File: config.mk
export PLATFORM = ihp-sg13g2
export DESIGN_NAME = mux_piso_sequencer
export DESIGN_NICKNAME = d
export VERILOG_FILES = /design/src/rtl/mux_piso_pkg.sv /design/src/rtl/mux8X1.sv /design/src/rtl/mux_piso_sequencer.sv
export SDC_FILE = /design/constraint.sdc
export NUM_CORES = 1
export LEC_CHECK = 0
export BUFFER_PORTS_ARGS = -buffer_cell sg13g2_buf_1
export CORE_AREA = 20 20 83 86
export DETAILED_ROUTE_END_ITERATION = 16
export DIE_AREA = 0 0 103 106
export HOLD_SLACK_MARGIN = 0.1
export PLACE_DENSITY_LB_ADDON = 0.2
export SYNTH_ARGS = -nofsm -noshare
export SYNTH_HDL_FRONTEND = slang
export SYNTH_SLANG_ARGS = --single-unit
File: constraint.sdc
create_clock -name clk -period 1 [get_ports clk]
set_input_delay 0.1 -clock clk [delete_from_list [all_inputs] [get_ports clk]]
set_output_delay 0.1 -clock clk [all_outputs]
set_load 0.02 [all_outputs]
File: src/rtl/mux_piso_pkg.sv
// ---------------------------------------------------------------------------
// mux_piso_pkg
// Shared types, widths and helpers for the mux-driven PISO sequencer.
//   - state_e      : sequencer states (IDLE, SHIFT, PARITY)
//   - SEL_W/DATA_W : select and data widths
//   - sel_first/sel_last/sel_step : index helpers derived from LSB_FIRST
//   - parity_even  : even parity over a data word
// Optional feature macro used by the top: MUX_PISO_PARITY_EN
// ---------------------------------------------------------------------------
package mux_piso_pkg;

    localparam int SEL_W  = 3;
    localparam int DATA_W = 8;

    typedef enum logic [1:0] {
        IDLE   = 2'd0,
        SHIFT  = 2'd1,
        PARITY = 2'd2
    } state_e;

    // First index presented for a word.
    function automatic logic [SEL_W-1:0] sel_first(input bit lsb_first);
        return lsb_first ? 3'd0 : 3'd7;
    endfunction

    // Index of the final data bit of a word.
    function automatic logic [SEL_W-1:0] sel_last(input bit lsb_first);
        return lsb_first ? 3'd7 : 3'd0;
    endfunction

    // Per-cycle increment; 3'd7 is -1 modulo 8 for the MSB-first order.
    function automatic logic [SEL_W-1:0] sel_step(input bit lsb_first);
        return lsb_first ? 3'd1 : 3'd7;
    endfunction

    // Even parity: 1 when the word holds an odd number of ones.
    function automatic logic parity_even(input logic [DATA_W-1:0] d);
        return ^d;
    endfunction

endpackage

File: src/rtl/mux8X1.sv
// ---------------------------------------------------------------------------
// mux8X1
// Combinational 8:1 multiplexer.
//   in  [7:0] : data inputs
//   sel [2:0] : select
//   out       : in[sel]
// ---------------------------------------------------------------------------
module mux8X1 (
    input  logic [7:0] in,
    input  logic [2:0] sel,
    output logic       out
);

    // Select one of eight inputs.
    always_comb begin
        out = 1'b0;
        case (sel)
            3'd0:    out = in[0];
            3'd1:    out = in[1];
            3'd2:    out = in[2];
            3'd3:    out = in[3];
            3'd4:    out = in[4];
            3'd5:    out = in[5];
            3'd6:    out = in[6];
            3'd7:    out = in[7];
            default: out = 1'b0;
        endcase
    end

endmodule

File: src/rtl/mux_piso_sequencer.sv
// ---------------------------------------------------------------------------
// mux_piso_sequencer
// Loads an 8-bit word over valid/ready and steps the 8:1 mux select through
// all eight positions, one per clock, producing a framed serial stream.
//   clk, rst_n          : clock (rising edge), async active-low reset
//   in_valid/in_ready   : load handshake
//   in_data [7:0]       : word to serialise
//   sel [2:0]           : registered select to the 8:1 mux
//   ser_out             : current serial bit
//   ser_valid/ser_last  : stream framing
//   busy                : word in flight
// Parameter LSB_FIRST: 1 = bit 0 first (sel 0..7), 0 = bit 7 first (sel 7..0).
// Optional macro MUX_PISO_PARITY_EN: appends one even-parity bit per word.
// ---------------------------------------------------------------------------
module mux_piso_sequencer
    import mux_piso_pkg::*;
#(
    parameter bit LSB_FIRST = 1'b1
) (
    input  logic              clk,
    input  logic              rst_n,
    input  logic              in_valid,
    output logic              in_ready,
    input  logic [DATA_W-1:0] in_data,
    output logic [SEL_W-1:0]  sel,
    output logic              ser_out,
    output logic              ser_valid,
    output logic              ser_last,
    output logic              busy
);

    localparam logic [SEL_W-1:0] SEL_FIRST = sel_first(LSB_FIRST);
    localparam logic [SEL_W-1:0] SEL_LAST  = sel_last(LSB_FIRST);
    localparam logic [SEL_W-1:0] SEL_STEP  = sel_step(LSB_FIRST);
`ifdef MUX_PISO_PARITY_EN
    localparam bit PARITY_EN = 1'b1;
`else
    localparam bit PARITY_EN = 1'b0;
`endif

    state_e              r_state;
    logic [DATA_W-1:0]   r_data;
    logic [SEL_W-1:0]    r_sel;

    state_e              w_state_nxt;
    logic [DATA_W-1:0]   w_data_nxt;
    logic [SEL_W-1:0]    w_sel_nxt;
    logic                w_accept;
    logic                w_mux_out;

    assign w_accept = in_valid & in_ready;
    assign sel      = r_sel;

    mux8X1 u_mux (
        .in  (r_data),
        .sel (r_sel),
        .out (w_mux_out)
    );

`ifdef MUX_PISO_PARITY_EN
    assign ser_out = (r_state == PARITY) ? parity_even(r_data) : w_mux_out;
`else
    assign ser_out = w_mux_out;
`endif

    // State, captured word and select registers.
    always_ff @(posedge clk or negedge rst_n) begin
        if (!rst_n) begin
            r_state <= IDLE;
            r_data  <= 8'h00;
            r_sel   <= 3'd0;
        end else begin
            r_state <= w_state_nxt;
            r_data  <= w_data_nxt;
            r_sel   <= w_sel_nxt;
        end
    end

    // Next-state logic: a handshake always (re)loads the word and restarts
    // the select at the first index; the counter itself never wraps.
    always_comb begin
        w_state_nxt = r_state;
        w_data_nxt  = r_data;
        w_sel_nxt   = r_sel;
        if (w_accept) begin
            w_state_nxt = SHIFT;
            w_data_nxt  = in_data;
            w_sel_nxt   = SEL_FIRST;
        end else begin
            case (r_state)
                IDLE: begin
                    w_state_nxt = IDLE;
                end
                SHIFT: begin
                    if (r_sel == SEL_LAST) begin
                        // sel holds on the last bit; parity (if any) follows
                        w_state_nxt = PARITY_EN ? PARITY : IDLE;
                    end else begin
                        w_sel_nxt = r_sel + SEL_STEP;
                    end
                end
`ifdef MUX_PISO_PARITY_EN
                PARITY: begin
                    w_state_nxt = IDLE;
                end
`endif
                default: begin
                    w_state_nxt = IDLE;
                end
            endcase
        end
    end

    // Output decode from the registered state and select.
    always_comb begin
        in_ready  = 1'b0;
        ser_valid = 1'b0;
        ser_last  = 1'b0;
        busy      = 1'b1;
        case (r_state)
            IDLE: begin
                in_ready = 1'b1;
                busy     = 1'b0;
            end
            SHIFT: begin
                ser_valid = 1'b1;
                if ((r_sel == SEL_LAST) && !PARITY_EN) begin
                    in_ready = 1'b1;
                    ser_last = 1'b1;
                end else begin
                    in_ready = 1'b0;
                    ser_last = 1'b0;
                end
            end
`ifdef MUX_PISO_PARITY_EN
            PARITY: begin
                ser_valid = 1'b1;
                ser_last  = 1'b1;
                in_ready  = 1'b1;
            end
`endif
            default: begin
                busy = 1'b1;
            end
        endcase
    end

endmodule

# Word level (Yosys, flattened, before mapping)
# Cells that the tools add are included.
dict set report word_totals {
  output_inout_bits 8
  register_bits 13
  elab_cells 31
}
dict set report classes {
  n_reduce_logical 4
  add_sub_neg 1
  n_eq_ne 10
  n_bitwise 1
  n_mux 12
}
# cell n
set ops {}
lappend ops {{3-bit equality test (second input constant)} 4}
lappend ops {{3-bit two-way mux} 3}
lappend ops {{1-bit one-hot mux with 8 select lines} 1}
lappend ops {{3-bit by 2-bit equality test with 1-bit output (second input constant)} 2}
lappend ops {{2-bit two-way mux} 3}
lappend ops {{1-bit two-way mux} 4}
lappend ops {{3-bit by 1-bit adder with 3-bit output (second input constant)} 1}
lappend ops {{3-bit by 1-bit equality test with 1-bit output (second input constant)} 1}
lappend ops {{3-bit logical NOT} 1}
lappend ops {{3-bit inequality test (second input constant)} 1}
lappend ops {{2-bit by 1-bit equality test with 1-bit output (second input constant)} 1}
lappend ops {{2-bit logical NOT} 1}
lappend ops {{2-bit inequality test (second input constant)} 1}
lappend ops {{1-bit one-hot mux with 2 select lines} 1}
lappend ops {{2-bit AND reduction} 1}
lappend ops {{2-bit nonzero test} 1}
lappend ops {{1-bit AND} 1}

# Logic depth before layout (Yosys ltp)
# Gate-level depths: netlist of run 1.
dict set report logic_depth {
  ltp_word 6
  depth_mapped 4
  ltp_nobuf 3
}

# Cells and area by module
# From an unflattened synthesis of run 1, not the netlist that was laid out.
dict set report hier_totals {
  cells_unflattened 44
  area_unflattened_um2 1019.7
}
# module cells_per_inst area_per_inst_um2 n_inst seq_area_each_um2
set by_module_without_submodules {}
lappend by_module_without_submodules {mux_piso_sequencer 41 925.3 1 587.9}
lappend by_module_without_submodules {mux8X1 3 94.3 1 0.0}

# Least setup slack after synthesis of run 1
# No wires, ideal clock.
dict set report synth_timing {
  kind {reg2reg}
  from {register r_sel[1] (netlist: sel[1])}
  to {register r_data[5]}
  required_ps 878
  arrival_time_ps 904
  path_slack_ps -26
  n_path_buf 1
  setup_ps 122
  synth_period_minus_slack_ps 1026
  path_stages_with_launch 5
  cell_sequence {dfrbpq_1 buf_16 nand3_1 a21oi_2 mux2_1}
}
dict set report synth_between {
  elab_chain_cells 4
}
# element line_no
set synth_rtl {}
lappend synth_rtl {{start: declaration} mux_piso_sequencer.sv:43} ;# logic [SEL_W-1:0] r_sel;
lappend synth_rtl {{start signal: assignment} mux_piso_sequencer.sv:75} ;# r_sel <= w_sel_nxt;
lappend synth_rtl {{3-bit equality test} mux_piso_sequencer.sv:127} ;# if ((r_sel == SEL_LAST) && !PARITY_EN) begin
lappend synth_rtl {{1-bit two-way mux} mux_piso_sequencer.sv:127}
lappend synth_rtl {{1-bit one-hot mux with 2 select lines} mux_piso_sequencer.sv:120} ;# case (r_state)
lappend synth_rtl {{1-bit AND} mux_piso_sequencer.sv:51} ;# assign w_accept = in_valid & in_ready;
lappend synth_rtl {{end signal: assignment} mux_piso_sequencer.sv:74} ;# r_data <= w_data_nxt;
lappend synth_rtl {{end: declaration} mux_piso_sequencer.sv:42} ;# logic [DATA_W-1:0] r_data;
# No other way between the ends.
# A chain may end at the register's enable or synchronous reset.

# Worst setup path after layout of run 1
dict set report layout_timing {
  from {register r_sel[1] (netlist: sel[1])}
  to {output port ser_out}
}
dict set report layout_between {
  elab_chain_cells 2
}
# element line_no
set layout_rtl {}
lappend layout_rtl {{3-bit equality test (tied with other cells)} mux8X1.sv:17} ;# case (sel)
lappend layout_rtl {{1-bit one-hot mux with 8 select lines (*)} mux8X1.sv:17}
lappend layout_rtl {{end: declaration} mux_piso_sequencer.sv:26} ;# output logic ser_out,
# Mark *: on every way between the ends. The rest lies on a longest branch, timed or not.

==> impl_metrics.py, run 1 <==
metrics = {
    "status": {
        "outcome": "complete, but fails checks",
        "violations": "negative setup slack",
    },
    "worst_setup_path": {
        "rr_endpoint": "r_data[7]$_DFFE_PN0P_",
        "critical_path.max_fanout": 7,
        "cp.arrival_ns": 0.91,
        "path_delay_family": "flip-flops",
        "cpPeakStageDelay_ns": 0.23,
        "r2r_start": "sel[1]$_DFFE_PN0P_",
        "crit_type": "reg2out",
        "r2r_cells": 5,
        "crit_chain": "mux2_2 > o21ai_1 > a221oi_1 > buf_2",
        "startpoint_type": "register",
        "cp-end-kind": "primary output",
        "critPathBufInv": 1,
        "slowest_stage": "dfrbpq_2",
        "worst_ep_required_time_ns": 0.90,
        "rrSetupSlack_ns": 0.06,
    },
    "floorplan": {
        "nWellTaps": 0,
        "core-area_um2": 3774,
        "ios": 19,
        "die-area_um2": 10920,
        "die_w_um": 103,
        "initial_core_util": 0.3053,
        "rows": 16,
        "die_h_um": 106,
    },
    "routing": {
        "drt_iter0_drc": 28,
        "wl_per_cell_um": 25.38,
        "totalWireLength_mm": 2.030,
        "drc": 0,
        "vias_per_cell": 5.500,
        "drt_first_pass_iters": 3,
        "num_vias": 440,
        "antenna_left": 0,
    },
    "synthesis": {
        "synthCells": 52,
        "syn-num-nets": 63,
        "ys_ff_latch": 12,
        "yosysSeqAreaShare": 0.5102,
        "syn_area_um2": 1152,
        "ys_warn_count": 1,
        "synth_cell_types": 19,
        "avgSynthCellArea_um2": 22.16,
    },
    "clock_tree": {
        "clk_pin_slew_ns": 0.07,
        "clk_latency_ns": 0.17,
        "ctsLongestPathBuffers": 2,
        "hold_buffers": 0,
        "cts_sinks": 12,
        "cts_root_buf": "buf_2",
        "htreeDepth": 1,
        "cts_tree": "done",
        "numCtsBuffers": 3,
    },
    "timing": {
        "slew_headroom": 0.9275,
        "rsz0062_at_grt": "yes",
        "slew_violations": 0,
        "fin_crit_sh": 1.010,
        "setup_viol": 2,
        "worst_slack_ns": -0.01032,
        "finalClockSkew_ns": 0.001970,
        "fmax_mhz": 989.8,
        "hold_viol": 0,
        "drv_fanout": 0,
        "fin_crit_ns": 1.010,
        "tightest_slew_ns": 0.1817,
    },
    "pwr": {
        "clkPwrFrac": 0.074,
        "power.switching_mw": 0.5945,
        "ir_drop_uv": 8122,
        "power.internal_mw": 1.515,
        "switching_share": 0.2818,
        "share_seq_of_total_power": 0.523,
        "power.leakage_nw": 159.1,
        "p_comb_frac": 0.404,
        "power_density_nw_per_um2": 1613,
    },
    "placement": {
        "dp_hpwl_mm": 1.600,
        "dpl.cell_count": 72,
        "gp_congestion": 0.4946,
        "pre_cts_ws_ns": 0.1056,
        "numPortBuffers": 18,
    },
    "flow_run": {
        "maxCapViolations": 0,
    },
    "grt": {
        "grt_usage": 0.02948,
        "grt_overflow": 0,
        "grt_pass1_wl_mm": 3.369,
        "first_global_vias": 505,
        "grt_max_degree": 9,
        "antenna_found_initial": 0,
    },
    "finish": {
        "drive_gt1_frac": 0.2000,
        "area_growth_pct": 13.54,
        "fin_util": 0.3466,
        "num_antenna_cells": 0,
        "final_common_cell": "buf_1",
        "nNetsFinal": 93,
        "layout_common_cells": "buf_1, mux2_1, dfrbpq_1",
        "instances_no_fill": 80,
    },
    "min_path": {
        "min_path_cells": 2,
        "hp-start": "in_data[2]",
        "hold_class": "in2reg",
        "hold_end": "r_data[2]$_DFFE_PN0P_",
    },
}
## cells in the mapped netlist
library cell	n	area share
nor2b_1	1	0.0079
and2_1	1	0.0079
dfrbpq_1	12	0.51
o21ai_1	4	0.031
buf_4	1	0.013
buf_16	2	0.079
buf_1	1	0.0063
nand3_1	1	0.0079
a21oi_1	2	0.016
nor3_1	2	0.016
a21oi_2	1	0.013
inv_1	4	0.019
mux2_2	3	0.052
mux2_1	10	0.16
nand2b_1	1	0.0079
nand4_1	1	0.0094
nand3b_1	2	0.022
nand2_1	2	0.013
a221oi_1	1	0.013
## worst reg2reg max path, stage by stage (launching register included)
cell and delay (ns):
dfrbpq_2 0.24, buf_1 0.11, nand3_1 0.13, a21oi_2 0.10, buf_8 0.10, mux2_1 0.15
## final cells by class
| class | count | area, um^2 |
|---|---|---|
| Clock buffer | 3 | 27.22 |
| Fill cell | 248 | 2466 |
| Inverter | 4 | 21.77 |
| Multi-Input combinational cell | 32 | 430.0 |
| Sequential cell | 12 | 593.3 |
| Timing Repair Buffer | 29 | 235.9 |
## power by group through the flow
stage / registers (mW) / logic [mW] / clock network, mW
after global routing: 1.13 / 0.944 / 0.175
after detailed placement: 1.13 / 0.786 / 0
after floorplan: 1.11 / 0.716 / 0
after global placement: 1.13 / 0.788 / 0
final: 1.10 / 0.852 / 0.155
after CTS: 1.11 / 0.858 / 0.161
## cells by family after synthesis
group,after synthesis,share of synthesized area
muxes,13,0.2094
AOI/OAI and AO/OA,8,0.07244
and+or+nand+nor,11,0.09134
buffers and inverters,8,0.1165
DFF,12,0.5102
## worst max-delay path by stage
| stage | startpoint | end | slack, ns | cells past startpoint |
|---|---|---|---|---|
| 2_1_floorplan | sel[1]$_DFFE_PN0P_ | r_data[5]$_DFFE_PN0P_ | 0.05 | 4 |
| 5_1_grt | sel[1]$_DFFE_PN0P_ | ser_out | -0.09 | 4 |
| 6_report | sel[1]$_DFFE_PN0P_ | ser_out | -0.01 | 4 |
| 3_5_place_dp | sel[2]$_DFFE_PN0P_ | ser_out | 0.11 | 4 |
| 4_1_cts | sel[1]$_DFFE_PN0P_ | ser_out | -0.03 | 4 |
| 3_3_place_gp | sel[2]$_DFFE_PN0P_ | ser_out | 0.11 | 4 |
## state kept, by name, indices dropped and copies added, names as in the netlist
signal   flops
sel          3
r_state      1
r_data       8
## timing repair
item / CTS / global route
gates resized for setup: 3 / 1
setup buffers: 4 / 1
endpoints found under the hold margin: 0 / 0
setup endpoints to repair: 1 / 3
pin swaps: 2 / 3
## layer usage
metal   routed length [um]  up-vias  track usage  share of wire
Metal5                   0        -            0              0
Metal4                   0        0            0              0
Metal3                1022        0      0.05069           0.50
Metal2                1008      193      0.06989           0.50
Metal1                   -      247            -              -
## per-stage QoR
stage	total power, mW	setup TNS, ns	hold WS, ns	cell area, um^2
CTS	2.125	-0.02673	0.1033	1299
finish	2.109	-0.01488	0.1115	1308
global route	2.252	-0.2067	0.1030	1308
detailed placement	1.915	0	0.2890	1236
global placement	1.913	0	0.2875	1236
floorplan	1.830	0	0.1970	1156
No activity file was read; power rests on OpenSTA's default activity.
==> inputs of run 2 (changes only) <==
--- a/config.mk
+++ b/config.mk
@@ -11,6 +11,7 @@
 export DIE_AREA = 0 0 103 106
 export HOLD_SLACK_MARGIN = 0.1
 export PLACE_DENSITY_LB_ADDON = 0.2
+export RECOVER_POWER = 100
 export SYNTH_ARGS = -nofsm -noshare
 export SYNTH_HDL_FRONTEND = slang
 export SYNTH_SLANG_ARGS = --single-unit
==> run 2 against run 1 <==
The flow now finishes without violations. Maximum frequency up 1.1%. Critical path type unchanged. Critical endpoint unchanged. Wire length is 0.94% lower. Largest cell class unchanged. Power down 0.80%. Setup slack improved by 0.011 ns. Highest routed layer is now Metal4.
==> impl_metrics.py, run 2 (synthesis results as in run 1) <==
metrics = {
    "clock_tree": {
        "cts_sinks": 12,
        "numCtsBuffers": 3,
        "clk_latency_ns": 0.17,
        "ctsLongestPathBuffers": 2,
        "cts_tree": "done",
        "htreeDepth": 1,
        "cts_root_buf": "buf_2",
        "clk_pin_slew_ns": 0.07,
    },
    "routing": {
        "antenna_left": 0,
        "wl_per_cell_um": 25.14,
        "drt_first_pass_iters": 4,
        "vias_per_cell": 5.488,
        "totalWireLength_mm": 2.011,
        "num_vias": 439,
        "drc": 0,
        "drt_iter0_drc": 31,
    },
    "grt": {
        "antenna_found_initial": 0,
        "grt_overflow": 0,
        "grt_pass1_wl_mm": 3.369,
        "first_global_vias": 505,
        "grt_usage": 0.02948,
        "grt_max_degree": 9,
    },
    "min_path": {
        "hold_class": "in2reg",
    },
    "floorplan": {
        "rows": 16,
        "initial_core_util": 0.3053,
        "die-area_um2": 10920,
        "ios": 19,
        "die_w_um": 103,
        "nWellTaps": 0,
        "core-area_um2": 3774,
        "die_h_um": 106,
    },
    "pwr": {
        "power.leakage_nw": 159.3,
        "ir_drop_uv": 5388,
        "power.total_mw": 2.093,
        "power_density_nw_per_um2": 1611,
    },
    "placement": {
        "dp_hpwl_mm": 1.600,
        "numPortBuffers": 18,
        "place_area_um2": 1236,
        "pre_cts_ws_ns": 0.1056,
        "dpl.cell_count": 72,
        "gp_congestion": 0.4946,
    },
    "timing": {
        "fin_setup_tns_ns": 0,
        "tightest_slew_ns": 0.1813,
        "fin_crit_sh": 0.9991,
        "worst_slack_ns": 0.0008635,
        "rsz0062_at_grt": "yes",
        "slew_violations": 0,
        "setup_viol": 0,
        "fmax_mhz": 1001,
        "drv_fanout": 0,
        "fin_crit_ns": 0.9991,
        "hold_viol": 0,
        "finalClockSkew_ns": 0.002930,
        "slew_headroom": 0.9277,
    },
    "worst_setup_path": {
        "crit_type": "reg2out",
        "worst_ep_required_time_ns": 0.90,
        "cp-end-kind": "primary output",
        "critical_path.max_fanout": 7,
        "startpoint_type": "register",
        "cp.arrival_ns": 0.90,
    },
    "finish": {
        "layout_common_cells": "buf_1, mux2_1, dfrbpq_1",
        "final_area_um2": 1299,
        "nNetsFinal": 93,
        "instances_no_fill": 80,
        "final_common_cell": "buf_1",
        "top_register": "r_data",
        "drive_gt1_frac": 0.1625,
        "largest_reg_flops": 8,
        "area_growth_pct": 12.76,
        "num_antenna_cells": 0,
    },
    "flow_run": {
        "maxCapViolations": 0,
    },
    "status": {
        "outcome": "completed",
    },
}
-- run 2: where the power goes --
part           internal (mW)  switching [mW]
clock network         0.0601          0.0938
logic                  0.469           0.370
registers              0.980           0.119
total                   1.51           0.583
-- run 2: worst paths after layout --
check | from | end | slack (ns) | depth (start not counted)
worst max-delay path | sel[1]$_DFFE_PN0P_ | ser_out | 0.0009 | 4
worst max register to register | sel[1]$_DFFE_PN0P_ | r_data[7]$_DFFE_PN0P_ | 0.05 | 5
max in group asynchronous | rst_n | sel[1]$_DFFE_PN0P_ | 0.51 | 2
min in group asynchronous | rst_n | r_data[2]$_DFFE_PN0P_ | 0.24 | 1
worst min register to register | r_data[5]$_DFFE_PN0P_ | r_data[5]$_DFFE_PN0P_ | 0.33 | 1
worst min-delay path | in_data[2] | r_data[2]$_DFFE_PN0P_ | 0.11 | 2
-- run 2: layout make-up --
class | count | area, um^2
fillers | 250 | 2475
clock buffers | 3 | 27.22
flip-flops and latches | 12 | 593.3
repair buffers | 29 | 232.2
multi-input cells | 32 | 424.6
inverters | 4 | 21.77
-- run 2: per-stage QoR --
step                      utilization  hold WS (ns)
after CTS                      0.3442        0.1033
after floorplan                     -        0.1970
after global routing           0.3442        0.1030
final                          0.3442        0.1118
after detailed placement       0.3274        0.2890
after global placement         0.3274        0.2875
-- run 2: what timing repair did --
action / CTS / global route
setup buffers: 4 / 1
hold buffers: 0 / 0
gates resized for setup: 3 / 1
pin swaps: 2 / 3
endpoints found under the setup margin: 1 / 3
-- run 2: per-layer routing --
layer / vias to the layer above / share of wire / wire length [um] / track usage
Metal5: - / 0 / 0 / 0
Metal1: 247 / - / - / -
Metal4: 0 / 0.0050 / 10 / 0
Metal3: 2 / 0.50 / 1003 / 0.05069
Metal2: 190 / 0.50 / 998 / 0.06989
-- run 2: worst max-delay path, stage by stage, from the launching register on --
cell and delay [ns]:
dfrbpq_2 0.23, mux2_2 0.15, o21ai_1 0.05, a221oi_1 0.16, buf_2 0.14
==> inputs of run 3 (changes only) <==
--- a/config.mk
+++ b/config.mk
@@ -5,10 +5,10 @@
 export SDC_FILE = /design/constraint.sdc
 export NUM_CORES = 1
 export LEC_CHECK = 0
-export BUFFER_PORTS_ARGS = -buffer_cell sg13g2_buf_1
 export CORE_AREA = 20 20 83 86
 export DETAILED_ROUTE_END_ITERATION = 16
 export DIE_AREA = 0 0 103 106
+export DONT_BUFFER_PORTS = 1
 export HOLD_SLACK_MARGIN = 0.1
 export PLACE_DENSITY_LB_ADDON = 0.2
 export RECOVER_POWER = 100
==> run 3 against run 2 <==
Non-clock buffer count decreased by 5. Sequential share of layout area decreased by 2.6 points. Via count decreased by 7.1%. Cell area increased by 6.0%. Global-route usage decreased by 0.23 points. Die area unchanged. Register-to-register slack improved by 0.02 ns. Worst hold slack got worse by 0.0016 ns. Core utilization increased by 2.1 points. Critical endpoint unchanged.
==> impl_metrics.py, run 3 (synthesis results as in run 1) <==
metrics = {
    "clock_tree": {
        "clk_pin_slew_ns": 0.07,
        "ctsLongestPathBuffers": 2,
        "numCtsBuffers": 3,
        "cts_tree": "done",
        "cts_root_buf": "buf_2",
        "cts_sinks": 12,
        "clk_latency_ns": 0.16,
        "htreeDepth": 1,
    },
    "finish": {
        "final_common_cell": "buf_1",
        "nNetsFinal": 88,
        "num_antenna_cells": 0,
        "top_register": "r_data",
        "drive_gt1_frac": 0.1711,
        "fill_cells": 236,
        "area_growth_pct": 19.53,
        "fin_util": 0.3649,
        "largest_reg_flops": 8,
        "layout_common_cells": "buf_1, mux2_1, dlygate4sd3_1",
    },
    "routing": {
        "vias_per_cell": 5.368,
        "wl_metal4_um": 0,
        "num_vias": 408,
        "wl_metal3_mm": 1.027,
        "drt_iter0_drc": 10,
        "routed.top_layer": "Metal3",
        "wl_metal2_um": 904,
        "totalWireLength_mm": 1.931,
        "antenna_left": 0,
        "drt_first_pass_iters": 3,
        "drc": 0,
        "wl_per_cell_um": 25.41,
    },
    "grt": {
        "antenna_found_initial": 0,
        "grt_usage": 0.02717,
        "grt_overflow": 0,
        "grt_pass1_wl_mm": 3.103,
        "grt_max_degree": 13,
        "first_global_vias": 478,
    },
    "timing": {
        "slew_violations": 0,
        "fin_crit_ns": 0.9766,
        "rsz0062_at_grt": "yes",
        "slew_headroom": 0.9169,
        "fmax_mhz": 1024,
        "setup_viol": 0,
        "fin_crit_sh": 0.9766,
        "hold_viol": 0,
        "drv_fanout": 0,
        "finalClockSkew_ns": 0.0009412,
        "fin_setup_tns_ns": 0,
        "tightest_slew_ns": 0.2084,
    },
    "floorplan": {
        "nWellTaps": 0,
        "core-area_um2": 3774,
        "ios": 19,
        "rows": 16,
        "die_w_um": 103,
        "initial_core_util": 0.3053,
        "die-area_um2": 10920,
        "die_h_um": 106,
    },
    "pwr": {
        "ir_drop_uv": 12070,
        "power.leakage_nw": 159.5,
        "power_density_nw_per_um2": 1522,
    },
    "worst_setup_path": {
        "slowest_stage": "dfrbpq_2",
        "cpPeakStageDelay_ns": 0.24,
        "critical_path.max_fanout": 5,
        "startpoint_type": "register",
        "crit_chain": "mux2_2 > o21ai_1 > a221oi_1 > buf_2",
        "worst_ep_required_time_ns": 0.90,
        "cp-end-kind": "primary output",
        "cp.arrival_ns": 0.88,
        "crit_type": "reg2out",
    },
    "min_path": {
        "hold_class": "in2reg",
    },
    "placement": {
        "gp_congestion": 0.4908,
        "dp_hpwl_mm": 1.495,
        "numPortBuffers": 0,
    },
    "status": {
        "outcome": "completed",
    },
    "flow_run": {
        "maxCapViolations": 0,
    },
}
run 3: changes by cell type in the layout (fill, tap and decap cells not counted):
cell	previous run	this run
nand2_2	0	1
dlygate4sd3_1	0	10
buf_1	25	12
buf_8	1	2
nand2_1	2	1
buf_2	6	4
run 3: metrics by stage:
| stage | worst slack, ns | cell area, um^2 | total power [mW] | instances | hold slack [ns] |
|---|---|---|---|---|---|
| 3_5_place_dp | 0.1299 | 1136 | 1.885 | 58 | 0.2032 |
| 3_3_place_gp | 0.1544 | 1136 | 1.884 | 58 | 0.2028 |
| 4_1_cts | -0.002547 | 1366 | 2.132 | 74 | 0.1161 |
| 2_1_floorplan | 0.04638 | 1156 | 1.830 | 52 | 0.1970 |
| 5_1_grt | -0.08727 | 1377 | 2.231 | 76 | 0.1163 |
| 6_report | 0.02344 | 1377 | 2.097 | 76 | 0.1102 |
run 3: timing repair:
action,4_1_cts,5_1_grt
hold endpoints to repair,22,0
cloned,0,0
hold buffers,10,0
setup buffers,2,0
endpoints found under the setup margin,1,2
pin swaps,1,0
gates resized for setup,3,1
run 3: cell type report:
| cell class | instances | area [um^2] | share of cell area |
|---|---|---|---|
| Sequential cell | 12 | 593.3 | 0.4308 |
| Clock buffer | 4 | 34.47 | 0.02503 |
| Timing Repair Buffer | 24 | 299.4 | 0.2174 |
| Inverter | 4 | 21.77 | 0.01581 |
| Multi-Input combinational cell | 32 | 428.2 | 0.3109 |
run 3: final timing paths:
| check | startpoint | endpoint | slack [ns] | depth (start not counted) |
|---|---|---|---|---|
| worst max register to register | sel[1]$_DFFE_PN0P_ | r_data[4]$_DFFE_PN0P_ | 0.07 | 5 |
| worst min-delay path | in_valid | sel[2]$_DFFE_PN0P_ | 0.11 | 3 |
| min in group asynchronous | rst_n | sel[1]$_DFFE_PN0P_ | 0.57 | 2 |
| worst min register to register | r_data[2]$_DFFE_PN0P_ | r_data[2]$_DFFE_PN0P_ | 0.33 | 1 |
| worst max-delay path | sel[1]$_DFFE_PN0P_ | ser_out | 0.02 | 4 |
| max in group asynchronous | rst_n | r_data[4]$_DFFE_PN0P_ | 0.32 | 2 |
run 3: power breakdown:
group | internal [mW] | switching [mW]
clock network | 0.0711 | 0.0937
registers | 0.981 | 0.143
logic | 0.476 | 0.332
run 3: per-layer routing:
layer   vias up  GRT usage
Metal5        -          0
Metal4        0          0
Metal2      171    0.05885
Metal1      237          -
Metal3        0    0.05069
run 3: critical path, delay by kind of cell (launching register included):
kind | cells | cell delay (ns)
buffers and inverters | 1 | 0.12
flip-flops | 1 | 0.24
multiplexers | 1 | 0.19
AO/OA/AOI/OAI | 2 | 0.16
